`src/rtl/bit_serialiser.sv`:
```
// bit_serialiser
//   Parallel-to-serial front end for the bit-pattern recognition datapath.
//   Accepts WIDTH-bit words over a valid/ready handshake and shifts them out
//   one bit per clock. A one-entry holding buffer lets consecutive words
//   stream with no idle cycles between them.
//
// Parameters
//   WIDTH      word width in bits (>= 2)
//   MSB_FIRST  1: din[WIDTH-1] is sent first, 0: din[0] is sent first
//
// Ports
//   clock       system clock, rising edge
//   nreset      asynchronous active-low reset
//   din         parallel word to serialise
//   din_valid   din holds a word to transfer
//   din_ready   block can accept a word this cycle
//   sout        serial bit stream, 0 when idle
//   sout_valid  sout carries a data bit this cycle
//   last        sout carries the final bit of a word
//   busy        a word is being shifted or is held in the buffer
module bit_serialiser #(
    parameter int WIDTH     = 8,
    parameter bit MSB_FIRST = 1'b1
) (
    input  logic             clock,
    input  logic             nreset,
    input  logic [WIDTH-1:0] din,
    input  logic             din_valid,
    output logic             din_ready,
    output logic             sout,
    output logic             sout_valid,
    output logic             last,
    output logic             busy
);

    localparam int            CW      = $clog2(WIDTH);
    localparam logic [CW-1:0] CNT_MAX = CW'(WIDTH - 1);

    typedef enum logic {
        IDLE,
        SHIFT
    } state_t;

    state_t           state;
    logic [WIDTH-1:0] sreg;
    logic [WIDTH-1:0] hbuf;
    logic [CW-1:0]    cnt;
    logic             hfull;

    logic             free;
    logic             xfer;
    logic [WIDTH-1:0] sreg_next;

    always_comb begin
        // Shifter can take a new word at this edge: empty, or on its last bit.
        free = (state == IDLE) || (cnt == CNT_MAX);
        xfer = din_valid && !hfull;
        if (MSB_FIRST) begin
            sreg_next = {sreg[WIDTH-2:0], 1'b0};
        end else begin
            sreg_next = {1'b0, sreg[WIDTH-1:1]};
        end
    end

    always_ff @(posedge clock or negedge nreset) begin
        if (!nreset) begin
            state <= IDLE;
            cnt   <= '0;
            sreg  <= '0;
            hbuf  <= '0;
            hfull <= 1'b0;
        end else begin
            if (free && hfull) begin
                // Buffered word has priority over any new transfer.
                sreg  <= hbuf;
                cnt   <= '0;
                state <= SHIFT;
                hfull <= xfer;
                if (xfer) begin
                    hbuf <= din;
                end
            end else if (free && xfer) begin
                // Bypass: word goes straight into the shifter.
                sreg  <= din;
                cnt   <= '0;
                state <= SHIFT;
            end else begin
                if (xfer) begin
                    hbuf  <= din;
                    hfull <= 1'b1;
                end
                if (free) begin
                    state <= IDLE;
                    cnt   <= '0;
                    sreg  <= '0;
                end else begin
                    cnt  <= cnt + 1'b1;
                    sreg <= sreg_next;
                end
            end
        end
    end

    // Outputs are plain decodes of registered state.
    assign din_ready  = !hfull;
    assign sout_valid = (state == SHIFT);
    assign sout       = (state == SHIFT) && (MSB_FIRST ? sreg[WIDTH-1] : sreg[0]);
    assign last       = (state == SHIFT) && (cnt == CNT_MAX);
    assign busy       = (state == SHIFT) || hfull;

endmodule

```
`config.mk`:
```
export PLATFORM = ihp-sg13g2
export DESIGN_NAME = bit_serialiser
export DESIGN_NICKNAME = d
export VERILOG_FILES = /design/src/rtl/bit_serialiser.sv
export SDC_FILE = /design/constraint.sdc
export NUM_CORES = 1
export LEC_CHECK = 0
export BUFFER_PORTS_ARGS = -buffer_cell sg13g2_buf_2
export CORE_AREA = 24 24 87 90
export DETAILED_ROUTE_END_ITERATION = 12
export DIE_AREA = 0 0 111 114
export PLACE_DENSITY = 0.61
export SLEW_MARGIN = 20
export SYNTH_ARGS = -nofsm -noshare
export SYNTH_HDL_FRONTEND = slang
export SYNTH_SLANG_ARGS = --single-unit
```
`constraint.sdc`:
```
create_clock -name clock -period 2.2 [get_ports clock]
set_input_delay 0.11 -clock clock [delete_from_list [all_inputs] [get_ports clock]]
set_output_delay 0.11 -clock clock [all_outputs]
set_load 0.1 [all_outputs]
```
==> reports/metrics.yaml, run 1 <==
status: "finished, final reports clean"
critical_path_class: "reg2out"
hpwl_mm: 1.98
setup_viol: 0
cts.htree.levels: 2
first_global_vias: 698
yosys.area.top_type: "dfrbpq_1"
taps: 0
arrival_ns: 1.11
wl_metal4_um: 21
synth.distinct_cells: 18
clockBufferDepth: 2
viasPerCell: 6.25
area_growth_pct: 11.9
netlist_area_um2: 1610
peakVddDrop_uv: 3810
die_w_um: 111
worstRegToRegCells: 3
worst_pin_slew_ns: 0.246
nets: 110
antenna_found_initial: 0
grt_overflow: 0
fin_crit_ns: 1.22
r2r-start: "sout_valid$_DFFE_PN0P_"
cts_tree: "built"
drtIter0Drc: 80
grt_pass1_wl_mm: 4.42
syn-mean-instance-area_um2: 21.5
cts_setup_buffers: 0
core_region_area_um2: 3800
antenna_left: 0
cellPowerDensity_nw_per_um2: 696
worstPathMaxFanout: 6
start_util: 0.424
netlist.area_leader.share: 0.638
ys_seq_area_frac: 0.638
ys_top_cells_by_count: "dfrbpq_1 (21), a22oi_1 (8), mux2_1 (8), nand3_1 (8), o21ai_1 (7)"
final_cells: 100
detail_route.wl_per_cell_um: 26.8
reg2reg_slack_ns: 1.16
drive_above_1_share: 0.210
crit_start: "cnt[0]$_DFF_PN0_"
ctsResizeCount: 0
dieArea_um2: 12700
synthCells: 75
via_count: 625
slew_headroom: 0.902
postCtsHoldBufs: 0
wl_metal3_mm: 1.27
worstSetupEndpoint: "last"
diodes: 0
wl_mm: 2.68
synthTopCellsByArea: "dfrbpq_1 (64%), mux2_1 (9.0%), a22oi_1 (5.4%)"
fp-row-count: 16
drc: 0
critPathRequiredTime_ns: 2.09
synth.net_count: 86
rsz0062_at_grt: "no"
ys.flop_type: "dfrbpq_1"
p_leak_nw: 131
die_h_um: 114
maxSlewViolCount: 0
place.gp.congestion: 0.478
drv_cap: 0
io_buffer_count: 15
yosys_register_bits: 21
cts.sinks: 21
pin_count: 16
grt_max_degree: 9
worstSetupEndpointType: "primary output"
drv_fanout: 0
track_usage: 0.0334
skew_ns: 0.00124
rr_endpoint: "hbuf[7]$_DFFE_PN0P_"
finalHoldViolCount: 0
firstDrtPassIters: 4
fin_crit_sh: 0.555
clkLatencyLatePin_ns: 0.19
cts_root_buf: "buf_2"
hp-class: "in2reg"
yosys_warnings: 1
worst_setup_path_start_kind: "flop"
fin_setup_tns_ns: 0
place_inst: 92
synthMostInstantiatedCell: "dfrbpq_1"
drt-metal2-wl_mm: 1.39
path_clk_slew_ns: 0.06
max_freq_mhz: 819
cts_buffers: 5
==> logic make-up (layout without fill, tap and decap cells) <==
logic type      after synthesis  in the layout  share of synthesized area
simple gates                 22             22                      0.119
compound gates               15             15                     0.0932
mux                           8              8                     0.0900
buf+inv                       7             32                     0.0416
flops                        21             21                      0.638
xor+xnor                      2              2                     0.0180
==> cells in the final DEF (no fill, tap or decap), drive strengths merged <==
cell type,instances
a22oi,8
and2,2
and3,1
buf,27
dfrbpq,21
inv,5
mux2,8
nand2,2
nand2b,1
nand3,8
nor2,6
nor2b,2
o21ai,7
xnor2,1
xor2,1
==> metal layers <==
metal   track usage  part of all wire
Metal5            0                 0
Metal4            0            0.0078
Metal3       0.0566              0.47
Metal2       0.0802              0.52
==> sequential cells by signal (all words and copies together) (netlist names) <==
signal,flops
sout_valid,1
sreg,8
cnt,3
hbuf,8
hfull,1
==> worst max-delay path: stages, from the launching register on <==
cell,delay (ns)
dfrbpq_1,0.22
nand3_1,0.22
buf_1,0.17
nor2_1,0.07
buf_2,0.22
==> metrics by stage <==
| stage | util | setup WS [ns] | power (mW) | hold slack, ns | cell area (um^2) |
|---|---|---|---|---|---|
| after CTS | 0.475 | 0.977 | 1.26 | 0.0984 | 1810 |
| after floorplan | - | 0.687 | 1.06 | 0.207 | 1610 |
| after global placement | 0.458 | 1.18 | 1.13 | 0.272 | 1740 |
| final | 0.475 | 0.979 | 1.26 | 0.105 | 1810 |
| after detailed placement | 0.458 | 1.18 | 1.13 | 0.273 | 1740 |
| after global routing | 0.475 | 0.868 | 1.33 | 0.0860 | 1810 |
==> how the worst min path moves through the flow <==
| stage | endpoint | cells past startpoint | slack, ns | from |
|---|---|---|---|---|
| floorplan | cnt[0]$_DFF_PN0_ | 0 | 0.21 | nreset |
| global placement | sreg[6]$_DFF_PN0_ | 2 | 0.27 | sreg[5]$_DFF_PN0_ |
| detailed placement | sreg[7]$_DFF_PN0_ | 2 | 0.27 | sreg[6]$_DFF_PN0_ |
| CTS | sreg[0]$_DFF_PN0_ | 3 | 0.1 | din[0] |
| global route | hbuf[2]$_DFFE_PN0P_ | 2 | 0.09 | din[2] |
| finish | sreg[0]$_DFF_PN0_ | 3 | 0.10 | din[0] |
==> report_power, final <==
part	internal, mW	switching [mW]
sequential	0.734	0.0508
combinational	0.141	0.199
clock	0.0495	0.0826
==> layout make-up <==
cell class | count | area, um^2
Fill cell | 228 | 2000
Sequential cell | 21 | 1030
Multi-Input combinational cell | 47 | 517
Timing Repair Buffer | 22 | 187
Clock buffer | 5 | 45.4
Clock inverter | 3 | 16.3
Inverter | 2 | 10.9
No activity file was read; power rests on OpenSTA's default activity.
==> run 2: changes to the inputs <==
Clock period 2.2 ns to 1.2 ns, I/O delays scaled along.
==> reports/metrics.yaml, run 2 (synthesis results as in run 1) <==
status: "finished, final reports clean"  # unchanged
cellPowerDensity_nw_per_um2: 1270  # was 696 nW/um^2
cp_slowest_stage_delay_ns: 0.23  # was 0.22 ns
antenna_found_initial: 0  # unchanged
wl_metal4_um: 6  # was 21 um
dpl-instance-area_um2: 1750  # was 1740 um^2
hold_ws_ns: 0.0558  # was 0.105 ns
final_common_cell: "dfrbpq_1"  # unchanged
fin_crit_sh: 0.879
r2r-start: "cnt[0]$_DFF_PN0_"  # was sout_valid$_DFFE_PN0P_
track_usage: 0.0329  # was 0.0334
wl_metal3_mm: 1.22  # was 1.27 mm
grt_max_degree: 9  # unchanged
viasPerCell: 6.11  # was 6.25
fin_setup_tns_ns: 0  # unchanged
drc: 0  # unchanged
skew_ns: 0.00561  # was 0.00124 ns
final_cells: 101  # was 100
arrival_ns: 1.00  # was 1.11 ns
reg2reg_slack_ns: 0.19  # was 1.16 ns
worstPathMaxFanout: 6  # unchanged
cts_root_buf: "buf_2"  # unchanged
fin_util: 0.479  # was 0.475
critical_path_class: "reg2out"  # unchanged
path_clk_slew_ns: 0.07  # was 0.06 ns
cts_tree: "built"  # unchanged
fp-row-count: 16  # unchanged
cts.sinks: 21  # unchanged
wl_mm: 2.67  # was 2.68 mm
clockBufferDepth: 2  # unchanged
max_freq_mhz: 948
top_regs: "hbuf (8), sreg (8), cnt (3)"  # unchanged
pin_count: 16  # unchanged
first_global_vias: 706  # was 698
via_count: 617  # was 625
hpwl_mm: 2.02  # was 1.98 mm
firstDrtPassIters: 3  # was 4
core_region_area_um2: 3800  # unchanged
hold_path_startpoint: "din[7]"  # was din[0]
area_growth_pct: 12.8  # was 11.9%
dieArea_um2: 12700  # unchanged
antenna_left: 0  # unchanged
totalPowerFinal_mw: 2.31  # was 1.26 mW
start_util: 0.424  # unchanged
place.gp.congestion: 0.469  # was 0.478
crit_chain: "nand3_1, buf_1, nor2_2, buf_2"  # was nand3_1, buf_1, nor2_1, buf_2
post-route-cell-area_um2: 1820  # was 1810 um^2
crit_start: "cnt[0]$_DFF_PN0_"  # unchanged
cts_buffers: 5  # unchanged
rsz0062_at_grt: "no"  # unchanged
pre_cts_slack_ns: 0.212  # was 1.18 ns
place_inst: 92  # unchanged
drt-metal2-wl_mm: 1.45  # was 1.39 mm
worstRegToRegCells: 4  # was 3
diodes: 0  # unchanged
detail_route.wl_per_cell_um: 26.5  # was 26.8 um
clkLatencyLatePin_ns: 0.20  # was 0.19 ns
hp-class: "in2reg"  # unchanged
drive_above_1_share: 0.228  # was 0.210
worstSetupEndpoint: "last"  # unchanged
drv_fanout: 0  # unchanged
worst_pin_slew_ns: 0.234  # was 0.246 ns
final_cell_mix: "dfrbpq_1 (21), buf_2 (20)"  # was dfrbpq_1 (21), buf_2 (20), nand3_1 (8), a22oi_1 (8), mux2_1 (8)
setup_viol: 0  # unchanged
maxSlewViolCount: 0  # unchanged
nets: 111  # was 110
drv_cap: 0  # unchanged
drtIter0Drc: 16  # was 80
setup_ws_ns: 0.145  # was 0.979 ns
slew_headroom: 0.907  # was 0.902
grt_overflow: 0  # unchanged
grt_pass1_wl_mm: 4.39  # was 4.42 mm
cts.htree.levels: 2  # unchanged
peakVddDrop_uv: 6060  # was 3810 uV
finalHoldViolCount: 0  # unchanged
rr_endpoint: "hbuf[2]$_DFFE_PN0P_"  # was hbuf[7]$_DFFE_PN0P_
die_h_um: 114  # unchanged
worstSetupEndpointType: "primary output"  # unchanged
taps: 0  # unchanged
io_buffer_count: 15  # unchanged
postCtsHoldBufs: 0  # unchanged
fin_crit_ns: 1.06
crit_path_top_delay_cell: "dfrbpq_1"  # unchanged
die_w_um: 111  # unchanged
worst_setup_path_start_kind: "flop"  # unchanged
critPathRequiredTime_ns: 1.14  # was 2.09 ns
p_leak_nw: 132  # was 131 nW
==> run 2: cell count changes in the layout (fill, tap and decap cells not counted) <==
cell     previous run  this run
nand2_2             0         1
buf_1               7         8
nand2_1             2         1
nor2_1              6         5
nor2_2              0         1
==> run 2: layout make-up <==
cell class	instances	area (um^2)
clock inverter	3	16.3
multi-input combinational	47	524
clock buffer	5	45.4
sequential	21	1030
fill	225	1980
timing repair buffer	23	194
inverter	2	10.9
==> run 2: per-layer routing <==
metal	vias to the layer above	track usage	share of wire
Metal1	329	-	-
Metal2	282	0.0814	0.54
Metal3	6	0.0537	0.46
Metal4	0	0	0.0022
Metal5	-	0	0
==> run 2: power breakdown <==
part / total [mW] / switching [mW] / internal (mW)
clock network: 0.244 / 0.153 / 0.0908
logic: 0.629 / 0.366 / 0.263
registers: 1.44 / 0.0934 / 1.35
total: 2.31 / 0.612 / 1.70
==> run 2: how the worst min path moves through the flow <==
stage	end	cells past startpoint
finish	hbuf[7]$_DFFE_PN0P_	2
global route	hbuf[7]$_DFFE_PN0P_	2
CTS	sout_valid$_DFFE_PN0P_	3
detailed placement	sout_valid$_DFFE_PN0P_	3
global placement	sout_valid$_DFFE_PN0P_	3
floorplan	cnt[0]$_DFF_PN0_	0
==> run 2: worst max-delay path: cells and delay by family, from the launching register on <==
kind,cells,cell delay (ns)
buffers and inverters,2,0.37
flip-flops,1,0.23
AND/OR/NAND/NOR,2,0.20
==> run 2: what timing repair did <==
action / 4_1_cts / 5_1_grt
resized for setup: 0 / 0
setup buffers: 0 / 1
endpoints found under the setup margin: 0 / 1
